==> src/rtl/local_network_interface.sv <==
// Network interface between a core and a mesh router's local port.
// TX packetizes payload under credit flow control; RX buffers ejected flits and returns credits.
module local_network_interface #(
    parameter int TX_CREDITS = 4,
    parameter int RX_DEPTH   = 4,
    parameter int PKT_LEN    = 4
) (
    input  logic        clk,
    input  logic        reset,
    input  logic [15:0] core_tx_dest_i,
    input  logic [15:0] core_tx_data_i,
    input  logic        core_tx_valid_i,
    output logic        core_tx_ready_o,
    output logic [15:0] ni_data_o,
    output logic        ni_valid_o,
    input  logic        ni_credit_i,
    input  logic [15:0] ni_data_i,
    input  logic        ni_valid_i,
    output logic        ni_credit_o,
    output logic [15:0] core_rx_data_o,
    output logic        core_rx_valid_o,
    output logic        core_rx_head_o,
    input  logic        core_rx_ready_i,
    output logic        tx_credit_err_o,
    output logic        rx_overflow_o
);
    localparam int CW = $clog2(TX_CREDITS + 1);
    localparam int AW = $clog2(RX_DEPTH);
    localparam int BW = $clog2(PKT_LEN);

    typedef enum logic [1:0] {IDLE, HEADER, BODY} tx_state_t;

    tx_state_t       state, state_nxt;
    logic [15:0]     dest_q;
    logic [BW-1:0]   body_cnt;
    logic [CW-1:0]   tx_credit;
    logic            has_credit;
    logic            send;
    logic [15:0]     send_data;

    assign has_credit = (tx_credit != '0);

    always_comb begin
        state_nxt       = state;
        core_tx_ready_o = 1'b0;
        send            = 1'b0;
        send_data       = dest_q;
        case (state)
            IDLE: if (core_tx_valid_i) state_nxt = HEADER;
            HEADER: if (has_credit) begin
                send      = 1'b1;
                state_nxt = BODY;
            end
            BODY: if (core_tx_valid_i && has_credit) begin
                core_tx_ready_o = 1'b1;
                send            = 1'b1;
                send_data       = core_tx_data_i;
                if (body_cnt == BW'(1)) state_nxt = IDLE;
            end
            default: state_nxt = IDLE;
        endcase
    end

    always_ff @(posedge clk or posedge reset) begin
        if (reset) begin
            state           <= IDLE;
            dest_q          <= '0;
            body_cnt        <= '0;
            tx_credit       <= CW'(TX_CREDITS);
            tx_credit_err_o <= 1'b0;
            ni_valid_o      <= 1'b0;
            ni_data_o       <= '0;
        end else begin
            state      <= state_nxt;
            ni_valid_o <= send;
            if (send) ni_data_o <= send_data;
            if (state == IDLE && core_tx_valid_i) dest_q <= core_tx_dest_i;
            if (send) body_cnt <= (state == HEADER) ? BW'(PKT_LEN - 1) : body_cnt - BW'(1);
            // A return arriving with the counter already full is a protocol error; hold.
            case ({send, ni_credit_i})
                2'b10: tx_credit <= tx_credit - CW'(1);
                2'b01: begin
                    if (tx_credit == CW'(TX_CREDITS)) tx_credit_err_o <= 1'b1;
                    else                              tx_credit <= tx_credit + CW'(1);
                end
                default: ;
            endcase
        end
    end

    logic [15:0]   mem [RX_DEPTH];
    logic [AW:0]   wr_ptr, rd_ptr;
    logic [BW-1:0] rx_cnt;
    logic          empty, full, rd_en, wr_en;

    assign empty = (wr_ptr == rd_ptr);
    assign full  = (wr_ptr[AW] != rd_ptr[AW]) && (wr_ptr[AW-1:0] == rd_ptr[AW-1:0]);
    assign rd_en = core_rx_ready_i && !empty;
    assign wr_en = ni_valid_i && (!full || rd_en);

    assign core_rx_data_o  = mem[rd_ptr[AW-1:0]];
    assign core_rx_valid_o = !empty;
    assign core_rx_head_o  = !empty && (rx_cnt == '0);

    always_ff @(posedge clk or posedge reset) begin
        if (reset) begin
            for (int i = 0; i < RX_DEPTH; i++) mem[i] <= '0;
            wr_ptr        <= '0;
            rd_ptr        <= '0;
            rx_cnt        <= '0;
            ni_credit_o   <= 1'b0;
            rx_overflow_o <= 1'b0;
        end else begin
            ni_credit_o <= rd_en;
            if (wr_en) begin
                mem[wr_ptr[AW-1:0]] <= ni_data_i;
                wr_ptr              <= wr_ptr + (AW+1)'(1);
            end
            if (rd_en) begin
                rd_ptr <= rd_ptr + (AW+1)'(1);
                rx_cnt <= (rx_cnt == BW'(PKT_LEN - 1)) ? '0 : rx_cnt + BW'(1);
            end
            if (ni_valid_i && full && !rd_en) rx_overflow_o <= 1'b1;
        end
    end
endmodule

==> config.mk <==
export PLATFORM = ihp-sg13g2
export DESIGN_NAME = local_network_interface
export DESIGN_NICKNAME = d
export VERILOG_FILES = /design/src/rtl/local_network_interface.sv
export SDC_FILE = /design/constraint.sdc
export NUM_CORES = 1
export LEC_CHECK = 0
export ABC_AREA = 1
export BUFFER_PORTS_ARGS = -buffer_cell sg13g2_buf_2
export CAP_MARGIN = 20
export CORE_AREA = 22 22 188 150
export DETAILED_ROUTE_END_ITERATION = 16
export DIE_AREA = 0 0 210 172
export PLACE_DENSITY = 0.67
export SYNTH_ARGS = -nofsm -noshare
export SYNTH_HDL_FRONTEND = slang
export SYNTH_SLANG_ARGS = --single-unit
==> constraint.sdc <==
create_clock -name clk -period 4.3 [get_ports clk]
set_clock_uncertainty 0.15 [all_clocks]
set_input_delay 0.645 -clock clk [delete_from_list [all_inputs] [get_ports clk]]
set_output_delay 0.645 -clock clk [all_outputs]
set_load 0.03 [all_outputs]
Word level (Yosys, flattened, before mapping)
Cells that the tools add are included.
{ "word_totals": {"ff_bits": 115, "latchBits": 0, "mem_bits_rw": 0, "rom_bits": 0, "in_bits": 54, "out_inout_bits": 39, "memories": 0} }
{ "classes": {"addsub": 6, "multipliers": 0, "div_mod_pow": 0, "n_lt_le_gt_ge": 3, "eq_ne": 15, "shift": 0, "muxes": 21, "bitwise_logic": 2, "reduce_logical": 20} }
{ "ops": {"columns": ["cell", "count"], "rows": [
  ["two-way mux 16 bit", 5],
  ["bitwise mux 64 bit", 1],
  ["binary-select mux 16 bit (select 2 bit)", 1],
  ["demux 16 bit (select 2 bit)", 1],
  ["two-way mux 2 bit", 6],
  ["inequality test 2 bit (second input constant)", 5],
  ["adder 3 x 1 -> 3 bit (second input constant)", 3],
  ["logical AND 1 bit", 9],
  ["== test 2 x 1 -> 1 bit (second input constant)", 3],
  ["== test 2 bit (second input constant)", 3],
  ["greater-or-equal comparator 3 bit (second input constant)", 2],
  ["NOT 2 -> 3 bit", 2],
  ["one-hot mux 2 bit (3 select lines)", 1],
  ["one-hot mux 3 bit (2 select lines)", 1],
  ["logical NOT 2 bit", 2],
  ["AND reduction 2 bit", 2],
  ["AND reduction 4 bit", 1],
  ["== test 3 bit", 1],
  ["== test 3 bit (second input constant)", 1],
  ["logical NOT 1 bit", 3],
  ["< comparator 3 x 1 -> 1 bit (second input constant)", 1],
  ["two-way mux 1 bit", 3],
  ["two-way mux 3 bit", 1],
  ["nonzero test 3 bit", 1],
  ["other kinds (8)", 8]
]} }

Logic depth before layout (Yosys ltp)
Gate-level depths: netlist of the first run.
{ "depth": {"ltp_word": 7, "depth_mapped": 10, "mapped_depth_nobuf": 9} }

Worst setup path before layout of the first run
No wires, ideal clock.
{ "synth_timing": {"kind": "input-to-output", "from": "input core_tx_valid_i", "to": "output core_tx_ready_o", "arrival_ns": 1.068, "setup_slack_ns": 2.437, "path_stages": 3, "cell_sequence": "nand3_1 > inv_2 > buf_2"} }
{ "synth_via": {"elab_chain_len": 3} }
{ "synth_rtl": {"columns": ["element", "line", "source"], "rows": [
  ["from (decl)", "12", "input logic core_tx_valid_i,"],
  ["logical AND 1 bit", "54", "BODY: if (core_tx_valid_i && has_credit) begin"],
  ["two-way mux 1 bit", "54", null],
  ["two-way mux 1 bit", "48", "case (state)"],
  ["to (decl)", "13", "output logic core_tx_ready_o,"]
]} }
No other way between the ends.

Worst setup path after layout of the first run
{ "layout_timing": {"from": "register rd_ptr[0]", "to": "output core_rx_data_o[2]"} }
{ "layout_via": {"elab_chain_len": 4} }
{ "layout_rtl": {"columns": ["element", "line", "source"], "rows": [
  ["from (decl)", "92", "logic [AW:0] wr_ptr, rd_ptr;"],
  ["from (signal assigned)", "120", "rd_ptr <= rd_ptr + (AW+1)'(1);"],
  ["NOT 2 -> 3 bit (not written as such)", "101", "assign core_rx_data_o = mem[rd_ptr[AW-1:0]];"],
  ["binary-select mux 16 bit (select 2 bit)", "101", null],
  ["two-way mux 16 bit (not written as such) (2 in series)", "101", null],
  ["to (decl)", "20", "output logic [15:0] core_rx_data_o,"]
]} }
No other way between the ends. The select of a mux whose other input is x is not followed.

==> impl_metrics.csv, run 1 <==
group,metric,value,unit
outcome,status,"finished with violations",
outcome,violations,"fanout limit",
setup_path,crit_top_cell,"buf_1",
timing,grt_setup_unrepaired,"no",
setup_path,cp.arrival,1630,ps
setup_path,path_buf_inv,5,
cts,cts_tree,"built",
floorplan,well_tap_count,0,
pwr,intPower,0.00372,W
cts,clk_pin_slew,20,ps
global_route,grt_pass1_wl,29.0,mm
cts,cts_setup_buffers,0,
synthesis,yosysUniqueCellTypes,24,
floorplan,die_height,172,um
final_layout,final_common_cell,"dfrbpq_1",
floorplan,die_area,36100,um2
timing,finalMaxSlewViolations,0,
floorplan,chipWidth,210,um
placed_design,place_area,10100,um2
synthesis,ys_warn_count,1,
final_layout,nets,722,
drt,wl,18.5,mm
cts,cts-hold-fix-buffers,0,
pwr,pwr_density_cell,443,nW/um2
timing,period_share,56.3,%
floorplan,ioPinCount,93,
final_layout,most-common-layout-cells,"dfrbpq_1 (115), o21ai_1 (99), buf_2 (92), nand2_1 (63), inv_1 (62)",
synthesis,ys_seq_area_share,61.9,%
cts,cts_buffer_depth,3,
timing,max_clock_freq,413,MHz
setup_path,crit_type,"reg -> out",
placed_design,portBuffers,92,
setup_path,path_delay_family,"buffers and inverters",
drt,routedWlPerCell,27.2,um
timing,tns,0,ps
synthesis,syn-mean-instance-area,18.3,um2
pwr,p_sw,0.00143,W
pwr,cellLeakagePower,648,nW
drt,ant_nets,0,
final_layout,areaGrowthSynthToFinish,27.8,%
flow_run,maxCapViolCount,0,
pwr,peakVddDrop,0.00594,V
synthesis,syn_area,9110,um2
cts,clock_sinks,115,
global_route,grtUsageTotal,7.00,%
cts,clk_latency,360,ps
setup_path,path_max_fanout,8,
drt,dr.first_iter.drc_count,184,
hold_path,hp-start,"rx_cnt[0]",
hold_path,hp-class,"reg -> reg",
setup_path,critPathMaxStageDelay,250,ps
cts,cts_buffers,49,
cts,clockRootBuffer,"buf_8",
timing,setup_viol,0,
drt,metal2_length,9.83,mm
drt,firstDrtPassIters,4,
pwr,combPwrFrac,25.0,%
drt,via_per_inst,5.93,
final_layout,n_antenna_cell,0,
timing,hold_violations,0,
setup_path,r2r_slack,2370,ps
setup_path,worstReg2RegStart,"rd_ptr[0]",
drt,dr_total_vias,4028,
global_route,antenna_found_initial,0,
placed_design,dp_hpwl,14.0,mm
pwr,power_frac_clock,29.9,%
floorplan,initial_utilization,44.1,%
timing,worst_pin_slew,255,ps
final_layout,finalCoreUtilization,56.4,%
pwr,netSwitchingFraction,27.8,%
global_route,grt_max_degree,17,
global_route,grt_pass1_vias,4307,
setup_path,crit_required,3500,ps
setup_path,slowest_stage,"dfrbpq_1",
pwr,p_seq_share,45.2,%
drt,drcViolationCount,0,
floorplan,core,20700,um2
placed_design,gp_congestion,0.540,
global_route,grt-ovfl-total,0,
final_layout,fin_area,11600,um2
timing,period_needed,2420,ps
setup_path,cp-startpoint,"rd_ptr[0]",
synthesis,synth_fp_nets,551,
synthesis,synthCells,497,
setup_path,end_kind,"output pin",
floorplan,rows,33,
drt,dr_wl_metal3,8.33,mm
setup_path,crit_chain,"buf_1 > inv_1 > buf_1 > buf_1 > nor2_1 > o21ai_1 > buf_2",
cts,cts_resized,0,
synthesis,ys_ff_latch,115,
drt,wl_metal4,307,um
setup_path,crit_path_start_kind,"flop",
cts,cts_max_level,5,
timing,drv_fanout,1,
timing,relSlewSlack,89.8,%
final_layout,drive_gt1_share,23.4,%
## worst paths after layout
| check | end | cells past startpoint |
|---|---|---|
| max in group asynchronous | wr_ptr[1] | 6 |
| setup / recovery | core_rx_data_o[2] | 7 |
| hold / removal | rx_cnt[0] | 1 |
| setup reg to reg | mem[7] | 11 |
| hold reg to reg | rx_cnt[0] | 1 |
| min in group asynchronous | tx_credit[0] | 2 |
## sequential cells by signal (all words and copies together), names as in the netlist
name / flops
dest_q: 16
rx_cnt: 2
rd_ptr: 3
body_cnt: 2
tx_credit_err_o: 1
ni_data_o: 16
rx_overflow_o: 1
tx_credit: 3
state: 2
ni_credit_o: 1
wr_ptr: 3
mem: 64
ni_valid_o: 1
## synthesized netlist by cell type
| master | count | area, um2 |
|---|---|---|
| a21oi_2 | 9 | 131 |
| nand2_2 | 3 | 32.7 |
| nor3_2 | 1 | 16.3 |
| nand2b_1 | 2 | 18.1 |
| o21ai_1 | 99 | 898 |
| buf_4 | 1 | 14.5 |
| xnor2_1 | 7 | 102 |
| a21oi_1 | 9 | 81.6 |
| nand4_1 | 3 | 32.7 |
| nor2_2 | 3 | 32.7 |
| buf_1 | 10 | 72.6 |
| nor2_1 | 42 | 305 |
| mux2_1 | 16 | 290 |
| nand2_1 | 63 | 457 |
| and3_1 | 1 | 12.7 |
| nand3_1 | 8 | 72.6 |
| a22oi_1 | 33 | 358 |
| dfrbpq_1 | 115 | 5630 |
| inv_2 | 2 | 14.5 |
| inv_1 | 49 | 267 |
| buf_2 | 12 | 109 |
| xor2_1 | 5 | 72.6 |
| buf_8 | 3 | 70.8 |
| a21o_1 | 1 | 12.7 |
## cell families (layout without fill, tap and decap cells)
| kind of cell | Yosys count | count (layout) | share of synthesized area (%) |
|---|---|---|---|
| AO/OA/AOI/OAI | 151 | 151 | 16.3 |
| AND/OR/NAND/NOR | 126 | 126 | 10.8 |
| flip-flops | 115 | 115 | 61.9 |
| buffers and inverters | 77 | 259 | 6.02 |
| multiplexers | 16 | 16 | 3.19 |
| XOR/XNOR | 12 | 12 | 1.91 |
## power by group through the flow
stage | combinational [W] | sequential, W | clock (W)
floorplan | 0.000841 | 0.00236 | 0
global placement | 0.00127 | 0.00233 | 0
detailed placement | 0.00130 | 0.00234 | 0
CTS | 0.00131 | 0.00233 | 0.00155
global route | 0.00143 | 0.00237 | 0.00161
finish | 0.00129 | 0.00233 | 0.00154
## worst reg2reg max path, stage delays in order, from the launching register on
cell      delay, ps
dfrbpq_1        280
xor2_1          170
nor2_2           70
nand2_2          40
nand2_2          70
nor3_2          120
buf_1           190
buf_1           180
buf_1           190
buf_1           210
nor2_1           80
a21oi_1          60
## metal layers
| layer | vias up | share of wire [%] | global-route usage [%] |
|---|---|---|---|
| Metal1 | 2112 | - | - |
| Metal2 | 1857 | 53 | 17.0 |
| Metal3 | 59 | 45 | 11.6 |
| Metal4 | 0 | 1.7 | 0.0635 |
| Metal5 | - | 0 | 0 |
## stage by stage
step	instances	worst slack [ps]	hold WS, ps	power (W)
after floorplan	497	1330	110	0.00320
after global placement	617	2150	123	0.00360
after detailed placement	617	2140	126	0.00364
after CTS	679	1840	135	0.00519
after global routing	679	1680	144	0.00541
final	679	1880	130	0.00515
## area by class of cell
cell class,instances,area [um2]
repair buffers,146,1230
flip-flops and latches,115,5630
fillers,1122,9010
clock inverters,13,70.8
clock buffers,49,1500
inverters,51,281
multi-input cells,305,2930
No activity file was read; power rests on OpenSTA's default activity.
==> run 2: changes to the inputs <==
- PLACE_DENSITY: 0.67 -> 0.7
- clock period: 4.3 -> 2.16 ns (I/O delays scaled with it)
==> run 2 against run 1 <==
  * The run still ends with fanout limit unresolved
  * Routed wire length is 6.2% higher
  * Sequential cell count stayed put
  * Critical path depth is 1 lower
  * Critical path type unchanged
  * Critical endpoint is now core_rx_data_o[0]
  * Clock power is 99% higher
  * Clock-buffer cell count stayed put
  * Largest power group unchanged
  * Die area stayed put
  * Hold slack worse by 120 ps
  * Utilization is 1.5 points higher
==> impl_metrics.csv, run 2 (synthesized netlist as in run 1, its figures left out) <==
group,metric,value,unit
outcome,status,"finished with violations",
outcome,violations,"fanout limit",
final_layout,nets,742,
floorplan,die_area,36100,um2
final_layout,drive_gt1_share,23.2,%
setup_path,crit_chain,"buf_1 > buf_1 > buf_1 > o21ai_1 > o21ai_1 > buf_2",
floorplan,chipWidth,210,um
cts,clk_latency,370,ps
setup_path,end_kind,"output pin",
placed_design,dp_hpwl,14.5,mm
global_route,grt_pass1_wl,30.4,mm
setup_path,worstReg2RegStart,"rd_ptr[0]",
cts,cts_buffers,49,
drt,ant_nets,0,
setup_path,path_max_fanout,8,
timing,hold_violations,0,
drt,wl,19.6,mm
drt,dr.first_iter.drc_count,177,
timing,finalMaxSlewViolations,0,
floorplan,rows,33,
drt,dr_wl_metal3,8.96,mm
timing,relSlewSlack,85.0,%
timing,drv_fanout,1,
final_layout,final_common_cell,"dfrbpq_1",
cts,clockRootBuffer,"buf_8",
timing,period_share,92.8,%
setup_path,crit_required,1690,ps
cts,cts_max_level,5,
setup_path,path_delay_family,"buffers and inverters",
timing,period_needed,2000,ps
final_layout,most-common-layout-cells,"dfrbpq_1 (115), o21ai_1 (99), buf_2 (94), nand2_1 (63), inv_1 (61)",
drt,firstDrtPassIters,4,
timing,max_clock_freq,499,MHz
final_layout,regArea,5630,um2
setup_path,slowest_stage,"dfrbpq_1",
drt,drcViolationCount,0,
drt,routed.top_layer,"Metal5",
final_layout,multi_input_area,2930,um2
cts,cts_buffer_depth,3,
global_route,grt_max_degree,17,
cts,cts_setup_buffers,0,
placed_design,post-place-ws,547,ps
hold_path,hp-start,"core_tx_dest_i[10]",
final_layout,areaGrowthSynthToFinish,31.2,%
final_layout,largest_registers,"mem (64), dest_q (16), ni_data_o (16)",
final_layout,largest_register_ffs,64,
drt,via_per_inst,6.07,
timing,setup_slack,156,ps
pwr,cellLeakagePower,639,nW
floorplan,initial_utilization,44.1,%
cts,clock_sinks,115,
floorplan,well_tap_count,0,
cts,cts_tree,"built",
placed_design,gp_congestion,0.535,
final_layout,n_antenna_cell,0,
floorplan,die_height,172,um
setup_path,crit_top_cell,"buf_1",
setup_path,path_buf_inv,4,
placed_design,portBuffers,92,
final_layout,final.fill_count,1088,
timing,grt_setup_unrepaired,"no",
timing,worst_pin_slew,375,ps
floorplan,ioPinCount,93,
setup_path,cp.arrival,1530,ps
drt,wl_metal4,321,um
hold_path,hp-class,"in -> reg",
global_route,antenna_found_initial,0,
flow_run,maxCapViolCount,0,
floorplan,core,20700,um2
timing,tns,0,ps
setup_path,crit_type,"reg -> out",
drt,dr_total_vias,4241,
pwr,peakVddDrop,0.00744,V
drt,routedWlPerCell,28.0,um
global_route,grt-ovfl-total,0,
setup_path,critPathMaxStageDelay,250,ps
global_route,grtUsageTotal,7.34,%
global_route,grt_pass1_vias,4568,
setup_path,cp-startpoint,"rd_ptr[0]",
drt,metal2_length,10.3,mm
cts,clk_pin_slew,20,ps
final_layout,top_register,"mem",
timing,setup_viol,0,
pwr,pwr_density_cell,865,nW/um2
setup_path,crit_path_start_kind,"flop",
[run 2: worst register-to-register path, stage delays in order, from the launching register on]
cell and delay [ps]:
dfrbpq_1 250, xor2_1 160, nor2_2 70, nand2_2 40, nand2_2 70, nor2_1 120
nand2_2 180, buf_1 160, buf_1 170, o21ai_1 130
[run 2: report_power, final]
group          switching [W]  total [W]  internal [W]
registers           0.000377    0.00465       0.00427
clock network       0.000863    0.00307       0.00221
logic                0.00167    0.00262      0.000949
[run 2: path summary, 6_finish.rpt]
| kind | end | depth (start not counted) | slack, ps |
|---|---|---|---|
| min in group asynchronous | mem[8] | 3 | 220 |
| max in group asynchronous | mem[31] | 5 | 1160 |
| hold / removal | dest_q[10] | 2 | 10 |
| setup / recovery | core_rx_data_o[0] | 6 | 160 |
| setup reg to reg | mem[47] | 9 | 530 |
| hold reg to reg | rx_cnt[0] | 1 | 130 |
[run 2: cell type report]
type	instances	area share (%)
clock buffers	49	12.6
clock inverters	13	0.592
inverters	51	2.37
multi-input cells	305	24.5
flip-flops and latches	115	47.2
repair buffers	166	12.8
[run 2: layer usage]
metal | global-route usage (%) | vias up
Metal3 | 12.1 | 96
Metal1 | - | 2168
Metal4 | 0 | 2
Metal2 | 18.0 | 1975
Metal5 | 0 | -
[run 2: metrics by stage]
step	cell area [um2]	hold WS [ps]	total power (W)	cells	utilization [%]
2_1_floorplan	9110	110	0.00635	497	-
3_3_place_gp	10100	121	0.00717	620	48.9
3_5_place_dp	10100	123	0.00727	620	48.9
4_1_cts	11900	0.302	0.0104	695	57.5
5_1_grt	11900	1.35	0.0108	699	57.8
6_report	11900	11.9	0.0103	699	57.8
[run 2: repair_timing]
| item | in CTS | in global routing |
|---|---|---|
| hold buffers | 13 | 4 |
| endpoints found under the hold margin | 13 | 4 |
| resized for setup | 0 | 0 |
==> run 3: changes to the inputs <==
==> constraint.sdc (replaced) <==
create_clock -name clk -period 2.16 [get_ports clk]
set_clock_uncertainty 0.15 [all_clocks]
set_input_delay 0.108 -clock clk [delete_from_list [all_inputs] [get_ports clk]]
set_output_delay 0.108 -clock clk [all_outputs]
set_load 0.03 [all_outputs]
==> run 3 against run 2 <==
  * The run still ends with fanout limit unresolved
  * Clock-buffer cell count unchanged
  * Power grew 0.85%
  * Final cell count grew 6.2%
  * Global-route usage up 0.25 points
  * Sequential share of layout area down 2.5 points
  * Via count increased by 4.7%
  * Hold slack gained 110 ps
  * Non-clock buffer count is 43 higher
  * Register-to-register slack better by 40 ps
  * Utilization grew 3.3 points
  * Setup slack improved by 150 ps
  * Die area did not move
  * Critical path type unchanged
==> impl_metrics.csv, run 3 (synthesized netlist as in run 1, its figures left out) <==
group,metric,value,unit
setup_path,reg2reg_depth,9,
timing,period_needed,1860,ps
drt,dr.first_iter.drc_count,187,
flow_run,maxCapViolCount,0,
final_layout,most-common-layout-cells,"dfrbpq_1 (115), o21ai_1 (99), buf_2 (92), nand2_1 (63), inv_1 (61)",
floorplan,initial_utilization,44.1,%
cts,cts_buffers,49,
pwr,cellLeakagePower,613,nW
cts,cts_resized,0,
floorplan,chipWidth,210,um
final_layout,fin_area,12600,um2
drt,ant_nets,0,
outcome,violations,"fanout limit",
timing,max_clock_freq,538,MHz
outcome,status,"finished with violations",
setup_path,end_kind,"output pin",
hold_path,hp-class,"reg -> reg",
drt,routedWlPerCell,27.1,um
final_layout,areaGrowthSynthToFinish,38.6,%
final_layout,final_cells,742,
placed_design,place_area,10100,um2
cts,clk_pin_slew,20,ps
cts,clk_latency,360,ps
final_layout,largest_registers,"mem (64), dest_q (16), ni_data_o (16)",
drt,drcViolationCount,0,
cts,clockRootBuffer,"buf_8",
drt,firstDrtPassIters,4,
pwr,peakVddDrop,0.0113,V
drt,wl,20.1,mm
timing,period_share,86.0,%
cts,cts_max_level,5,
placed_design,gp_congestion,0.536,
timing,worst_pin_slew,257,ps
global_route,grtUsageTotal,7.59,%
setup_path,worstReg2RegEnd,"mem[3]",
timing,finalMaxSlewViolations,0,
cts,cts_tree,"built",
global_route,grt_max_degree,17,
final_layout,drive_gt1_share,21.6,%
floorplan,ioPinCount,93,
placed_design,post-place-ws,630,ps
placed_design,placed_cells,622,
timing,setup_slack,302,ps
global_route,grt-ovfl-total,0,
setup_path,cp.arrival,1600,ps
setup_path,crit_required,1900,ps
timing,hold_violations,0,
final_layout,final.fill_count,1021,
timing,grt_setup_unrepaired,"no",
final_layout,largest_register_ffs,64,
timing,hold_slack,126,ps
hold_path,min_delay_path_depth,1,
setup_path,crit_type,"reg -> out",
drt,dr_total_vias,4440,
global_route,grt_pass1_vias,4628,
cts,cts_buffer_depth,3,
timing,relSlewSlack,89.7,%
timing,tns,0,ps
final_layout,n_antenna_cell,0,
final_layout,nets,785,
cts,clock_sinks,115,
setup_path,crit_path_start_kind,"flop",
placed_design,dp_hpwl,14.0,mm
hold_path,hold_end,"rx_overflow_o",
global_route,grt_pass1_wl,31.4,mm
final_layout,final_common_cell,"dfrbpq_1",
floorplan,die_area,36100,um2
floorplan,rows,33,
placed_design,portBuffers,92,
setup_path,r2r_slack,570,ps
global_route,antenna_found_initial,0,
timing,drv_fanout,1,
setup_path,path_max_fanout,8,
hold_path,hp-start,"rx_overflow_o",
floorplan,core,20700,um2
floorplan,die_height,172,um
pwr,pwr_density_cell,825,nW/um2
floorplan,well_tap_count,0,
timing,setup_viol,0,
final_layout,top_register,"mem",
setup_path,worstReg2RegStart,"rd_ptr[1]",
drt,via_per_inst,5.98,
[run 3: timing repair]
action | CTS | global route
setup buffers | 0 | 0
hold buffers | 58 | 0
hold endpoints to repair | 113 | 0
setup endpoints to repair | 0 | 0
[run 3: critical path, stage by stage, from the launching register on]
cell and delay [ps]:
dfrbpq_1 190, buf_1 160, inv_1 160, buf_1 180
buf_1 190, nor2_1 80, o21ai_1 130, buf_2 150
[run 3: area by class of cell]
type                    count  area (um2)  area share [%]
clock buffers              49        1500            11.9
clock inverters            13        70.8           0.560
inverters                  51         283            2.24
multi-input cells         305        2930            23.2
flip-flops and latches    115        5630            44.6
repair buffers            209        2210            17.5
[run 3: power breakdown]
part	total (W)	switching (W)	internal, W
combinational	0.00274	0.00171	0.00103
sequential	0.00461	0.000345	0.00427
clock	0.00307	0.000863	0.00221
[run 3: layer usage]
layer   global-route usage (%)  vias to the layer above  wire length [um]
Metal5                       0                        -                17
Metal4                   0.292                        5               572
Metal3                    11.5                      113              8470
Metal2                    19.7                     2071             11000
Metal1                       -                     2251                 -
[run 3: per-stage QoR]
stage	power (W)	util, %
2_1_floorplan	0.00635	-
3_3_place_gp	0.00715	48.9
3_5_place_dp	0.00725	48.9
4_1_cts	0.0104	61.1
5_1_grt	0.0109	61.1
6_report	0.0104	61.1
[run 3: how the worst max path moves through the flow]
stage | from | endpoint | slack, ps | depth (start not counted)
after floorplan | reset | body_cnt[0] | 690 | 1
after global placement | rd_ptr[1] | mem[3] | 690 | 9
after detailed placement | rd_ptr[1] | mem[8] | 630 | 9
after CTS | rd_ptr[0] | core_rx_data_o[0] | 270 | 7
after global routing | rd_ptr[0] | core_rx_data_o[0] | 150 | 7
final | rd_ptr[0] | core_rx_data_o[0] | 300 | 7
